File: src/rtl/uart_bridge.sv
// Board-side UART endpoint: 8N1 receiver and transmitter, each buffered by a
// byte FIFO that the core reads/writes through a show-ahead FIFO port.
module uart_bridge #(
   parameter int CLK_PER_BIT = 434,
   parameter int DEPTH_LOG2  = 4
) (
   input  logic       clk,
   input  logic       rst_n,
   input  logic       rxd,
   output logic       txd,
   output logic       uart_empty,
   output logic [7:0] uart_in,
   input  logic       uart_rdreq,
   input  logic [7:0] uart_out,
   input  logic       uart_wrreq,
   output logic       rx_overflow,
   output logic       tx_overflow,
   output logic       frame_err
);

   localparam int DEPTH = 1 << DEPTH_LOG2;
   localparam int CW    = $clog2(CLK_PER_BIT);
   localparam logic [CW-1:0] BIT_LAST  = CW'(CLK_PER_BIT - 1);
   localparam logic [CW-1:0] HALF_LAST = CW'(CLK_PER_BIT / 2 - 1);
   localparam logic [CW-1:0] STOP_LAST = CW'(CLK_PER_BIT - 2);
   localparam logic [CW-1:0] CNT_ONE   = CW'(1);

   typedef enum logic [2:0] {RX_IDLE, RX_START, RX_DATA, RX_STOP, RX_WAIT_HIGH} rx_state_t;
   typedef enum logic [1:0] {TX_IDLE, TX_START, TX_DATA, TX_STOP} tx_state_t;

   logic rx_meta, rx_sync;

   always_ff @(posedge clk or negedge rst_n) begin
      if (!rst_n) begin
         rx_meta <= 1'b1;
         rx_sync <= 1'b1;
      end else begin
         rx_meta <= rxd;
         rx_sync <= rx_meta;
      end
   end

   rx_state_t       rx_state, rx_next;
   logic [CW-1:0]   rx_cnt;
   logic [2:0]      rx_bit;
   logic [7:0]      rx_shift;
   logic            rx_push, rx_bad_stop;
   logic            rx_half_tick, rx_bit_tick;

   assign rx_half_tick = (rx_cnt == HALF_LAST);
   assign rx_bit_tick  = (rx_cnt == BIT_LAST);

   always_ff @(posedge clk or negedge rst_n) begin
      if (!rst_n) rx_state <= RX_IDLE;
      else        rx_state <= rx_next;
   end

   always_comb begin
      rx_next = rx_state;
      case (rx_state)
         RX_IDLE:      if (!rx_sync) rx_next = RX_START;
         RX_START:     if (rx_half_tick) rx_next = rx_sync ? RX_IDLE : RX_DATA;
         RX_DATA:      if (rx_bit_tick && rx_bit == 3'd7) rx_next = RX_STOP;
         RX_STOP:      if (rx_bit_tick) rx_next = rx_sync ? RX_IDLE : RX_WAIT_HIGH;
         RX_WAIT_HIGH: if (rx_sync) rx_next = RX_IDLE;
         default:      rx_next = RX_IDLE;
      endcase
   end

   always_comb begin
      rx_push     = 1'b0;
      rx_bad_stop = 1'b0;
      if (rx_state == RX_STOP && rx_bit_tick) begin
         rx_push     = rx_sync;
         rx_bad_stop = !rx_sync;
      end
   end

   // The counter is preloaded to 1 in IDLE so the start-bit check lands
   // CLK_PER_BIT/2 cycles after the synchronized falling edge.
   always_ff @(posedge clk or negedge rst_n) begin
      if (!rst_n) begin
         rx_cnt   <= '0;
         rx_bit   <= '0;
         rx_shift <= '0;
      end else begin
         case (rx_state)
            RX_START: begin
               rx_bit <= '0;
               rx_cnt <= rx_half_tick ? '0 : rx_cnt + 1'b1;
            end
            RX_DATA: begin
               if (rx_bit_tick) begin
                  rx_cnt   <= '0;
                  rx_shift <= {rx_sync, rx_shift[7:1]};
                  rx_bit   <= rx_bit + 1'b1;
               end else begin
                  rx_cnt <= rx_cnt + 1'b1;
               end
            end
            RX_STOP: rx_cnt <= rx_bit_tick ? '0 : rx_cnt + 1'b1;
            default: rx_cnt <= CNT_ONE;
         endcase
      end
   end

   logic [7:0]          rx_mem [DEPTH];
   logic [DEPTH_LOG2:0] rx_wr, rx_rd;
   logic                rx_full, rx_empty, rx_pop, rx_accept;

   assign rx_empty  = (rx_wr == rx_rd);
   assign rx_full   = (rx_wr[DEPTH_LOG2] != rx_rd[DEPTH_LOG2]) &&
                      (rx_wr[DEPTH_LOG2-1:0] == rx_rd[DEPTH_LOG2-1:0]);
   assign rx_pop    = uart_rdreq && !rx_empty;
   assign rx_accept = rx_push && (!rx_full || rx_pop);

   always_ff @(posedge clk or negedge rst_n) begin
      if (!rst_n) begin
         rx_wr <= '0;
         rx_rd <= '0;
      end else begin
         if (rx_accept) rx_wr <= rx_wr + 1'b1;
         if (rx_pop)    rx_rd <= rx_rd + 1'b1;
      end
   end

   always_ff @(posedge clk) begin
      if (rx_accept) rx_mem[rx_wr[DEPTH_LOG2-1:0]] <= rx_shift;
   end

   assign uart_empty = rx_empty;
   assign uart_in    = rx_empty ? 8'h00 : rx_mem[rx_rd[DEPTH_LOG2-1:0]];

   logic [7:0]          tx_mem [DEPTH];
   logic [DEPTH_LOG2:0] tx_wr, tx_rd;
   logic                tx_full, tx_empty, tx_pop, tx_accept;
   logic [7:0]          tx_head;

   assign tx_empty  = (tx_wr == tx_rd);
   assign tx_full   = (tx_wr[DEPTH_LOG2] != tx_rd[DEPTH_LOG2]) &&
                      (tx_wr[DEPTH_LOG2-1:0] == tx_rd[DEPTH_LOG2-1:0]);
   assign tx_accept = uart_wrreq && (!tx_full || tx_pop);
   assign tx_head   = tx_mem[tx_rd[DEPTH_LOG2-1:0]];

   always_ff @(posedge clk or negedge rst_n) begin
      if (!rst_n) begin
         tx_wr <= '0;
         tx_rd <= '0;
      end else begin
         if (tx_accept) tx_wr <= tx_wr + 1'b1;
         if (tx_pop)    tx_rd <= tx_rd + 1'b1;
      end
   end

   always_ff @(posedge clk) begin
      if (tx_accept) tx_mem[tx_wr[DEPTH_LOG2-1:0]] <= uart_out;
   end

   tx_state_t     tx_state, tx_next;
   logic [CW-1:0] tx_cnt;
   logic [2:0]    tx_bit;
   logic [7:0]    tx_shift;
   logic          tx_bit_tick, tx_stop_tick;

   assign tx_bit_tick  = (tx_cnt == BIT_LAST);
   assign tx_stop_tick = (tx_cnt == STOP_LAST);

   always_ff @(posedge clk or negedge rst_n) begin
      if (!rst_n) tx_state <= TX_IDLE;
      else        tx_state <= tx_next;
   end

   // STOP ends one cycle early because the IDLE cycle that pops the next byte
   // still drives the stop level, keeping every frame exactly 10 bit periods.
   always_comb begin
      tx_next = tx_state;
      case (tx_state)
         TX_IDLE:  if (!tx_empty) tx_next = TX_START;
         TX_START: if (tx_bit_tick) tx_next = TX_DATA;
         TX_DATA:  if (tx_bit_tick && tx_bit == 3'd7) tx_next = TX_STOP;
         TX_STOP:  if (tx_stop_tick) tx_next = TX_IDLE;
         default:  tx_next = TX_IDLE;
      endcase
   end

   always_comb begin
      tx_pop = (tx_state == TX_IDLE) && !tx_empty;
   end

   always_ff @(posedge clk or negedge rst_n) begin
      if (!rst_n) begin
         txd      <= 1'b1;
         tx_cnt   <= '0;
         tx_bit   <= '0;
         tx_shift <= '0;
      end else begin
         case (tx_state)
            TX_IDLE: begin
               tx_cnt <= '0;
               tx_bit <= '0;
               if (tx_pop) begin
                  tx_shift <= tx_head;
                  txd      <= 1'b0;
               end
            end
            TX_START: begin
               if (tx_bit_tick) begin
                  tx_cnt   <= '0;
                  txd      <= tx_shift[0];
                  tx_shift <= {1'b0, tx_shift[7:1]};
               end else begin
                  tx_cnt <= tx_cnt + 1'b1;
               end
            end
            TX_DATA: begin
               if (tx_bit_tick) begin
                  tx_cnt <= '0;
                  if (tx_bit == 3'd7) begin
                     txd <= 1'b1;
                  end else begin
                     txd      <= tx_shift[0];
                     tx_shift <= {1'b0, tx_shift[7:1]};
                     tx_bit   <= tx_bit + 1'b1;
                  end
               end else begin
                  tx_cnt <= tx_cnt + 1'b1;
               end
            end
            default: tx_cnt <= tx_stop_tick ? '0 : tx_cnt + 1'b1;
         endcase
      end
   end

   always_ff @(posedge clk or negedge rst_n) begin
      if (!rst_n) begin
         rx_overflow <= 1'b0;
         tx_overflow <= 1'b0;
         frame_err   <= 1'b0;
      end else begin
         if (rx_push && !rx_accept)   rx_overflow <= 1'b1;
         if (uart_wrreq && !tx_accept) tx_overflow <= 1'b1;
         if (rx_bad_stop)             frame_err   <= 1'b1;
      end
   end

endmodule

File: config.mk
export PLATFORM = ihp-sg13g2
export DESIGN_NAME = uart_bridge
export DESIGN_NICKNAME = d
export VERILOG_FILES = /design/src/rtl/uart_bridge.sv
export SDC_FILE = /design/constraint.sdc
export NUM_CORES = 1
export LEC_CHECK = 0
export BUFFER_PORTS_ARGS = -buffer_cell sg13g2_buf_2
export CORE_ASPECT_RATIO = 1.75
export CORE_MARGIN = 20
export CORE_UTILIZATION = 60
export DETAILED_ROUTE_END_ITERATION = 7
export HOLD_SLACK_MARGIN = 0.03
export PLACE_DENSITY_LB_ADDON = 0.12
export SYNTH_ARGS = -nofsm -noshare
export SYNTH_HDL_FRONTEND = slang
export SYNTH_SLANG_ARGS = --single-unit
File: constraint.sdc
create_clock -name clk -period 2.57 [get_ports clk]
set_input_delay 0.1285 -clock clk [delete_from_list [all_inputs] [get_ports clk]]
set_output_delay 0.1285 -clock clk [all_outputs]
set_load 0.05 [all_outputs]
==> results of run 1 <==
[flip-flops by register name (all words and copies together) (netlist names)]
register     count
tx_wr            5
frame_err        1
rx_meta          1
tx_cnt           9
tx_mem         128
tx_bit           3
rx_overflow      1
tx_rd            5
tx_overflow      1
rx_bit           3
rx_rd            5
rx_state         3
tx_shift         8
tx_state         2
rx_cnt           9
txd              1
rx_sync          1
rx_wr            5
rx_shift         8
rx_mem         128
[final timing paths]
kind                                      endpoint  slack (ps)
max                         rx_mem[7][7]$_DFFE_PP_         440
min                        tx_mem[10][3]$_DFFE_PP_          70
max reg2reg                 rx_mem[7][7]$_DFFE_PP_         440
min reg2reg                      rx_sync$_DFF_PN1_         190
max in group asynchronous    rx_bit[2]$_DFFE_PN0P_        1730
min in group asynchronous  tx_state[1]$_DFFE_PN0P_         120
[placed cells by master, fill, tap and decap left out, types with 2 or more instances in the layout]
| cell type | Yosys | layout |
|---|---|---|
| dfrbpq_1 | 327 | 327 |
| and2_1 | 18 | 18 |
| xnor2_1 | 31 | 31 |
| nor3_1 | 13 | 13 |
| inv_1 | 21 | 22 |
| a21oi_1 | 16 | 16 |
| and4_1 | 3 | 3 |
| dlygate4sd3_1 | 0 | 3 |
| xor2_1 | 14 | 14 |
| o21ai_1 | 15 | 15 |
| nand4_1 | 38 | 38 |
| or2_1 | 3 | 3 |
| nand2_1 | 18 | 18 |
| nand3_1 | 17 | 17 |
| buf_1 | 76 | 112 |
| mux4_1 | 78 | 78 |
| nor4_1 | 13 | 13 |
| a21o_1 | 6 | 6 |
| mux2_1 | 279 | 279 |
| tiehi | 1 | 256 |
| nor2b_1 | 14 | 14 |
| and3_1 | 4 | 4 |
| nor4_2 | 2 | 2 |
| nor2_1 | 33 | 33 |
| buf_16 | 0 | 57 |
| nand2b_1 | 12 | 12 |
| a22oi_1 | 3 | 3 |
| buf_2 | 31 | 25 |
[per-layer routing]
layer / GRT usage / wire length, µm
Metal2: 0.267 / 28200
Metal5: 0 / 9
Metal4: 0.00309 / 1460
Metal3: 0.112 / 15900
[final cells by class]
| class | instances | share of cell area |
|---|---|---|
| sequential | 327 | 0.491 |
| multi-input combinational | 637 | 0.335 |
| timing repair buffer | 140 | 0.0334 |
| clock inverter | 1 | 0.000167 |
| inverter | 21 | 0.00351 |
| tie | 256 | 0.0570 |
| clock buffer | 57 | 0.0793 |
[logic make-up (layout without fill, tap and decap cells)]
logic type / after synthesis / after routing
XOR/XNOR: 45 / 45
multiplexers: 357 / 357
other: 1 / 256
AND/OR/NAND/NOR: 193 / 193
buffers and inverters: 147 / 219
flip-flops: 327 / 327
AO/OA/AOI/OAI: 42 / 42
[cells in the mapped netlist, drive strengths merged (3+ instances only)]
cell type	n	area share
nand3	17	0.0055
o21ai	15	0.0048
or2	3	0.00096
a21o	6	0.0027
mux4	78	0.11
and3	4	0.0018
a21oi	17	0.0057
and4	3	0.0015
nor2b	15	0.0050
nand2b	12	0.0039
nor2	34	0.0089
and2	18	0.0058
buf	126	0.040
inv	21	0.0041
xor2	14	0.0072
dfrbpq	327	0.57
nor4	15	0.0066
a22oi	3	0.0012
nand2	18	0.0046
xnor2	31	0.016
nand4	38	0.015
mux2	279	0.18
nor3	13	0.0042
[power breakdown]
part           total (mW)  internal (mW)  switching, mW
Combinational        2.90           1.70           1.20
Sequential           9.01           8.53          0.480
Clock                4.74           3.22           1.52
Total                16.6           13.4           3.20
[timing repair]
item / 4_1_cts / 5_1_grt
hold buffers: 3 / 0
gates resized for setup: 0 / 0
endpoints found under the hold margin: 3 / 0
==> impl_metrics.toml, run 1 <==
[setup_path]
crit_family = "simple AND/OR/NAND/NOR gates"
cp_slowest_cell = "nand4_1"
crit_path_max_fanout = 8
worstPathArrival_ps = 2270
cp.required_ps = 2720
critPathLaunch = "rx_cnt[0]$_DFF_PN0_"
crit_chain = "nor2b_2 > nand4_1 > buf_1 > nor4_2 > nand4_1 > mux2_1"
worstSetupPathType = "register to register"
cp_common_cell = "nand4_1"
crit_cells = 6
cp_slowest_stage_delay_ps = 730
rr_worst_depth = 6
r2r-start = "rx_cnt[0]$_DFF_PN0_"
end_kind = "register"
startpoint_type = "register"
critPathBufInv = 1

[power_and_ir_drop]
irDropWorstVdd_mv = 5.40
p_leak_nw = 1110
pwr_density_cell_nw_per_um2 = 511
total_power_mw = 16.6

[sta]
drv_fanout = 0
fin_setup_tns_ps = 0
worstMarginPinSlew_ps = 861
setup_viol_count_final = 0
hold_viol_final = 0
maxSlewHeadroom = 0.657
drv_slew = 0
holdWs_ps = 65.9
max_freq_mhz = 470
finalWorstSetupSlack_ps = 443
rsz0062_at_grt = "no"
fin_crit_sh = 0.828
skew_ps = 4.82
post-route-min-period_ps = 2130

[placement]
post-place-ws_ps = 442
portBuffers = 25
place_inst = 1378
place.gp.congestion = 0.471
hpwl_um = 34200
place_area_um2 = 30000

[final_layout]
multi_input_area_um2 = 10900
regArea_um2 = 16000
final_core_util = 0.703
fin_cells = 1439
fillCellCount = 1871
area_growth_pct = 15.6
n_antenna_cell = 0
design_area_um2 = 32600
drive_above_1_share = 0.0605
nets = 1446

[synthesis]
synth_cells = 1112
ys_types = 35
ys_seq_elements = 327
synthFlopType = "dfrbpq_1"
synth_area_um2 = 28200
synth_xor_xnor_area_share = 0.0232
yosys_warnings = 1
yosysSeqAreaShare = 0.568
synth.mux.area_fraction = 0.285
syn_avg_cell_area_um2 = 25.4
synth_compound_area_frac = 0.0149
synthSimpleGateAreaFrac = 0.0647
synth_comb_area_leader = "multiplexers"

[route]
viasPerCell = 6.36
dr.first_iter.drc_count = 517
num_vias = 9153
drc_errors = 0
drtPass1Iterations = 4
ant_nets = 0
wire_per_inst_um = 31.7
routed_wl_um = 45600

[worst_hold_path]
hp-class = "input pin to register"
whs_path_depth = 2
hold_start = "uart_out[3]"

[global_routing]
grt-ovfl-total = 0
grt_pass1_wl_um = 70000
antenna_found_initial = 0
grt_max_degree = 9
grt_util_all_layers = 0.0908
grt_pass1_vias = 9489

[run]
max_cap_violations = 0

[clock_tree]
cts_inserted_buffers = 50
htree_levels = 3
clkTransAtPathRegs_ps = 20
clockBufferDepth = 3
cts-root-buf = "buf_16"
cts_tree = "built"
post-cts-setup-buffers = 0
clk_latency_ps = 270
cts.sinks = 327

[floorplan]
initial_core_util = 0.608
rows = 75
die_width_um = 204
io_pins = 26
core_um2 = 46400
die_area_um2 = 66600
die_y_um = 327
tapCellCount = 0

[status]
status = "finished, final reports clean"
No activity file was read; power rests on OpenSTA's default activity.
==> run 2, diff against run 1 <==
Settings changed: ABC_AREA from default to 1.
Clock period 2.57 ns to 2 ns, I/O delays scaled along.
==> run 2 against run 1 <==
  * Clock power rose by 29%
  * Hold slack improved by 23 ps
  * Core utilization rose by 0.69 points
  * Die area rose by 4.8%
  * Synthesized cell count rose by 76%
  * Final cell count rose by 64%
  * Largest cell class unchanged
==> impl_metrics.toml, run 2 <==
[power_and_ir_drop]
pwr_density_cell_nw_per_um2 = 603
p_leak_nw = 1080
irDropWorstVdd_mv = 20.9

[final_layout]
area_growth_pct = 16.4
n_antenna_cell = 0
nets = 2370
layout_commonest_cell = "nand2_1"
mostFrequentLayoutCells = "nand2_1, dfrbpq_1, nand3_1"
design_area_um2 = 34700
drive_above_1_share = 0.0571
fin_cells = 2363

[setup_path]
crit_path_max_fanout = 8
ff2ff_setup_slack_ps = 340
end_kind = "primary output"
worstPathArrival_ps = 1690
r2r_end = "rx_mem[9][6]$_DFFE_PP_"
cp.required_ps = 1900
rr_worst_depth = 10
worstSetupPathType = "register to primary output"
cp_slowest_cell = "dfrbpq_1"
cp_slowest_stage_delay_ps = 280
r2r-start = "rx_state[2]$_DFFE_PN0P_"
crit_chain = "buf_2 > buf_1 > buf_1 > nand2b_1 > nand3_1 > a21oi_1 > nor3_1 > nor3_1 > buf_2"
startpoint_type = "register"

[synthesis]
synthFlopType = "dfrbpq_1"
syn_avg_cell_area_um2 = 15.2
synth_cells = 1958
ys_seq_elements = 327
synth_area_leaders = "dfrbpq_1, nand2_1, nand3_1, o21ai_1, nand2b_1"
yosysMostFrequentCell = "nand2_1"
synth_area_um2 = 29800
synth.top_cell.area_share = 0.537
synthTopCellsByCount = "nand2_1, dfrbpq_1, nand3_1, o21ai_1, nand2b_1"
yosys_warnings = 1
yosysSeqAreaShare = 0.537
yosysTopAreaCell = "dfrbpq_1"
ys_types = 28

[sta]
finalWorstSetupSlack_ps = 208
fin_setup_tns_ps = 0
maxSlewHeadroom = 0.727
fin_crit_sh = 0.896
setup_viol_count_final = 0
drv_fanout = 0
hold_viol_final = 0
worstMarginPinSlew_ps = 684
drv_slew = 0
max_freq_mhz = 558
post-route-min-period_ps = 1790
rsz0062_at_grt = "no"
skew_ps = 5.30
holdWs_ps = 88.6

[placement]
post-place-ws_ps = 350
hpwl_um = 49200
place_area_um2 = 32000
place_inst = 2297
place.gp.congestion = 0.496
portBuffers = 25

[global_routing]
antenna_found_initial = 0
grt-ovfl-total = 0
grt_util_all_layers = 0.119
grt_max_degree = 9
grt_pass1_wl_um = 95000
grt_pass1_vias = 13700

[floorplan]
tapCellCount = 0
rows = 77
io_pins = 26
die_area_um2 = 69800
die_y_um = 335
core_um2 = 48900
die_width_um = 209
initial_core_util = 0.610

[clock_tree]
cts.sinks = 327
cts_inserted_buffers = 50
clockBufferDepth = 3
htree_levels = 3
clk_latency_ps = 270
cts_tree = "built"
clkTransAtPathRegs_ps = 20
cts-root-buf = "buf_16"
post-cts-setup-buffers = 0

[route]
dr.first_iter.drc_count = 1153
routed_wl_um = 61900
drtPass1Iterations = 5
wire_per_inst_um = 26.2
viasPerCell = 6.14
ant_nets = 0
num_vias = 14500
drc_errors = 0

[run]
max_cap_violations = 0

[worst_hold_path]
whs_path_depth = 3
hp-class = "input pin to register"
holdPathEnd = "tx_overflow$_DFFE_PN0P_"
hold_start = "uart_wrreq"

[status]
status = "finished, final reports clean"
[run 2: changes by cell type in the layout (fill, tap and decap cells not counted), moves of 69 or more]
cell / delta
inv_1: +81
o21ai_1: +146
nand2_1: +517
buf_1: +69
mux2_1: -279
mux4_1: -78
nand3_1: +265
nand2b_1: +93
a21oi_1: +76
[run 2: worst max-delay path by stage]
stage | startpoint | endpoint | slack, ps | depth (start not counted)
5_1_grt | rx_rd[0]$_DFFE_PN0P_ | uart_in[3] | 50 | 9
3_3_place_gp | rx_state[2]$_DFFE_PN0P_ | rx_mem[12][7]$_DFFE_PP_ | 380 | 9
2_1_floorplan | rx_rd[1]$_DFFE_PN0P_ | uart_in[3] | 580 | 8
4_1_cts | rx_rd[1]$_DFFE_PN0P_ | uart_in[7] | 50 | 8
6_report | rx_rd[0]$_DFFE_PN0P_ | uart_in[3] | 210 | 9
3_5_place_dp | rx_state[2]$_DFFE_PN0P_ | rx_mem[8][3]$_DFFE_PP_ | 350 | 10
[run 2: cells by family after synthesis]
kind of cell,share of synthesized area
and+or+nand+nor,0.298
DFF,0.537
AOI/OAI and AO/OA,0.0860
buffers and inverters,0.0671
xor gates and xnor gates,0.0112
other,0.000243
[run 2: final cells by class]
cell class | count | area (µm²)
flip-flops and latches | 327 | 16000
tie cells | 256 | 1860
repair buffers | 229 | 1850
inverters | 104 | 581
fillers | 2334 | 14200
clock buffers | 57 | 2590
multi-input cells | 1389 | 11800
clock inverters | 1 | 5.44
[run 2: report_power, final]
group,total (mW),internal [mW],switching [mW]
Combinational,3.64,1.29,2.36
Clock,6.12,4.14,1.98
Sequential,11.1,10.6,0.531
Total,20.9,16.0,4.87
[run 2: worst max-delay path, delay by kind of cell, from the launching register on]
family | cells | cell delay, ps
AO/OA/AOI/OAI | 1 | 70
AND/OR/NAND/NOR | 4 | 360
flip-flops | 1 | 280
buffers and inverters | 4 | 720
[run 2: per-stage QoR]
| step | power, mW | util |
|---|---|---|
| final | 20.9 | 0.710 |
| after global routing | 21.7 | 0.710 |
| after CTS | 20.9 | 0.709 |
| after detailed placement | 14.8 | 0.654 |
| after global placement | 14.7 | 0.654 |
| after floorplan | 13.6 | - |
[run 2: repair_timing]
action	in CTS	in global routing
endpoints found under the hold margin	10	1
setup endpoints to repair	0	8
hold buffers	7	1
resized for setup	0	5
[run 2: per-layer routing]
layer / wire length (µm) / GRT usage
Metal2: 34600 / 0.345
Metal4: 7610 / 0.0201
Metal3: 19700 / 0.133
Metal5: 27 / 0
==> run 3, diff against run 2 <==
Settings changed: PLACE_DENSITY from default to 0.76, PLACE_DENSITY_LB_ADDON 0.12 to default.
==> run 3 against run 2 <==
  * Routed wire length is 1.0% lower
  * Count of clock-buffer cells in the layout unchanged
  * Global-route usage down 0.20 points
  * Final cell count about the same
  * Register-to-register slack lost 120 ps
  * Clock skew rose by 0.58 ps
  * Critical endpoint unchanged
  * Highest routed layer unchanged
==> impl_metrics.toml, run 3 (same netlist as run 2, synthesis figures left out) <==
[setup_path]
worstSetupPathType = "register to primary output"
cp.required_ps = 1900
end_kind = "primary output"
ff2ff_setup_slack_ps = 220
startpoint_type = "register"
rr_worst_depth = 8
critPathLaunch = "rx_rd[0]$_DFFE_PN0P_"
crit_path_max_fanout = 7
worstPathArrival_ps = 1770
r2r-start = "tx_rd[1]$_DFFE_PN0P_"
r2r_end = "tx_mem[8][6]$_DFFE_PP_"

[clock_tree]
cts_inserted_buffers = 50
clockBufferDepth = 3
cts-root-buf = "buf_16"
post-cts-setup-buffers = 0
clk_latency_ps = 270
clkTransAtPathRegs_ps = 30
cts_tree = "built"
cts.sinks = 327
htree_levels = 3

[floorplan]
tapCellCount = 0
die_area_um2 = 69800
die_y_um = 335
rows = 77
die_width_um = 209
initial_core_util = 0.610
core_um2 = 48900
io_pins = 26

[placement]
portBuffers = 25
place_area_um2 = 31900
place.gp.congestion = 0.514
hpwl_um = 48400
place_inst = 2298

[worst_hold_path]
hp-class = "input pin to register"
holdPathEnd = "tx_mem[13][3]$_DFFE_PP_"
whs_path_depth = 3
hold_start = "uart_out[3]"

[route]
routed_wl_um = 61300
ant_nets = 0
viasPerCell = 6.22
drtPass1Iterations = 5
dr_wl_metal4_um = 5600
dr.first_iter.drc_count = 1117
wl_metal3_um = 19400
wl_metal2_um = 36200
drc_errors = 0
wire_per_inst_um = 25.9
num_vias = 14700

[sta]
fin_setup_tns_ps = 0
hold_viol_final = 0
drv_slew = 0
worstMarginPinSlew_ps = 713
setup_viol_count_final = 0
drv_fanout = 0
holdWs_ps = 69.2
rsz0062_at_grt = "no"
fin_crit_sh = 0.937
maxSlewHeadroom = 0.716
max_freq_mhz = 534
skew_ps = 5.88
post-route-min-period_ps = 1870

[final_layout]
drive_above_1_share = 0.0563
layout_commonest_cell = "nand2_1"
n_antenna_cell = 0
area_growth_pct = 16.1
fin_cells = 2362
nets = 2369
design_area_um2 = 34600
mostFrequentLayoutCells = "nand2_1, dfrbpq_1, nand3_1"

[status]
status = "finished, final reports clean"

[global_routing]
antenna_found_initial = 0
grt_pass1_vias = 13600
grt_pass1_wl_um = 94400
grt-ovfl-total = 0
grt_max_degree = 9
grt_util_all_layers = 0.117

[power_and_ir_drop]
p_leak_nw = 1070
irDropWorstVdd_mv = 10.1
pwr_density_cell_nw_per_um2 = 603

[run]
max_cap_violations = 0
run 3: layout make-up:
cell class                 instances  area (µm²)
clock buffer                      57        2590
clock inverter                     1        5.44
fill                            2363       14300
inverter                         104         582
multi-input combinational       1389       11800
sequential                       327       16000
tie                              256        1860
timing repair buffer             228        1790
run 3: power by group:
part	internal (mW)	switching [mW]	total, mW
logic	1.26	2.38	3.64
registers	10.6	0.513	11.1
clock network	4.14	1.98	6.12
run 3: routing by layer:
layer / GRT usage / part of all wire
Metal5: 0 / 0.00072
Metal4: 0.0123 / 0.091
Metal3: 0.130 / 0.32
Metal2: 0.348 / 0.59
run 3: how the worst max path moves through the flow:
stage                                   to  slack [ps]  cells past startpoint
finish                          uart_in[3]         130                      8
global route                    uart_in[5]          30                      9
CTS                             uart_in[5]          60                      9
detailed placement  tx_mem[8][6]$_DFFE_PP_         270                      8
global placement    tx_mem[0][5]$_DFFE_PP_         360                      8
floorplan                       uart_in[3]         580                      8
run 3: timing repair:
action                                 CTS  global route
resized for setup                        0             5
hold buffers                             6             0
endpoints found under the hold margin   12             0
setup endpoints to repair                0             7
run 3: critical path, cell delays in order, from the launching register on:
cell and delay (ps):
dfrbpq_1 270, buf_1 210, nor2_1 100, buf_1 180
a22oi_1 120, a21oi_1 80, nor3_1 290, nor3_1 100
buf_2 160
run 3: metrics by stage:
step                      setup WS [ps]  power (mW)  utilization
after floorplan                     584        13.6            -
after global placement              362        14.6        0.653
after detailed placement            273        14.7        0.653
after CTS                          56.9        20.9        0.708
after global routing               26.4        21.6        0.708
final                               126        20.9        0.708
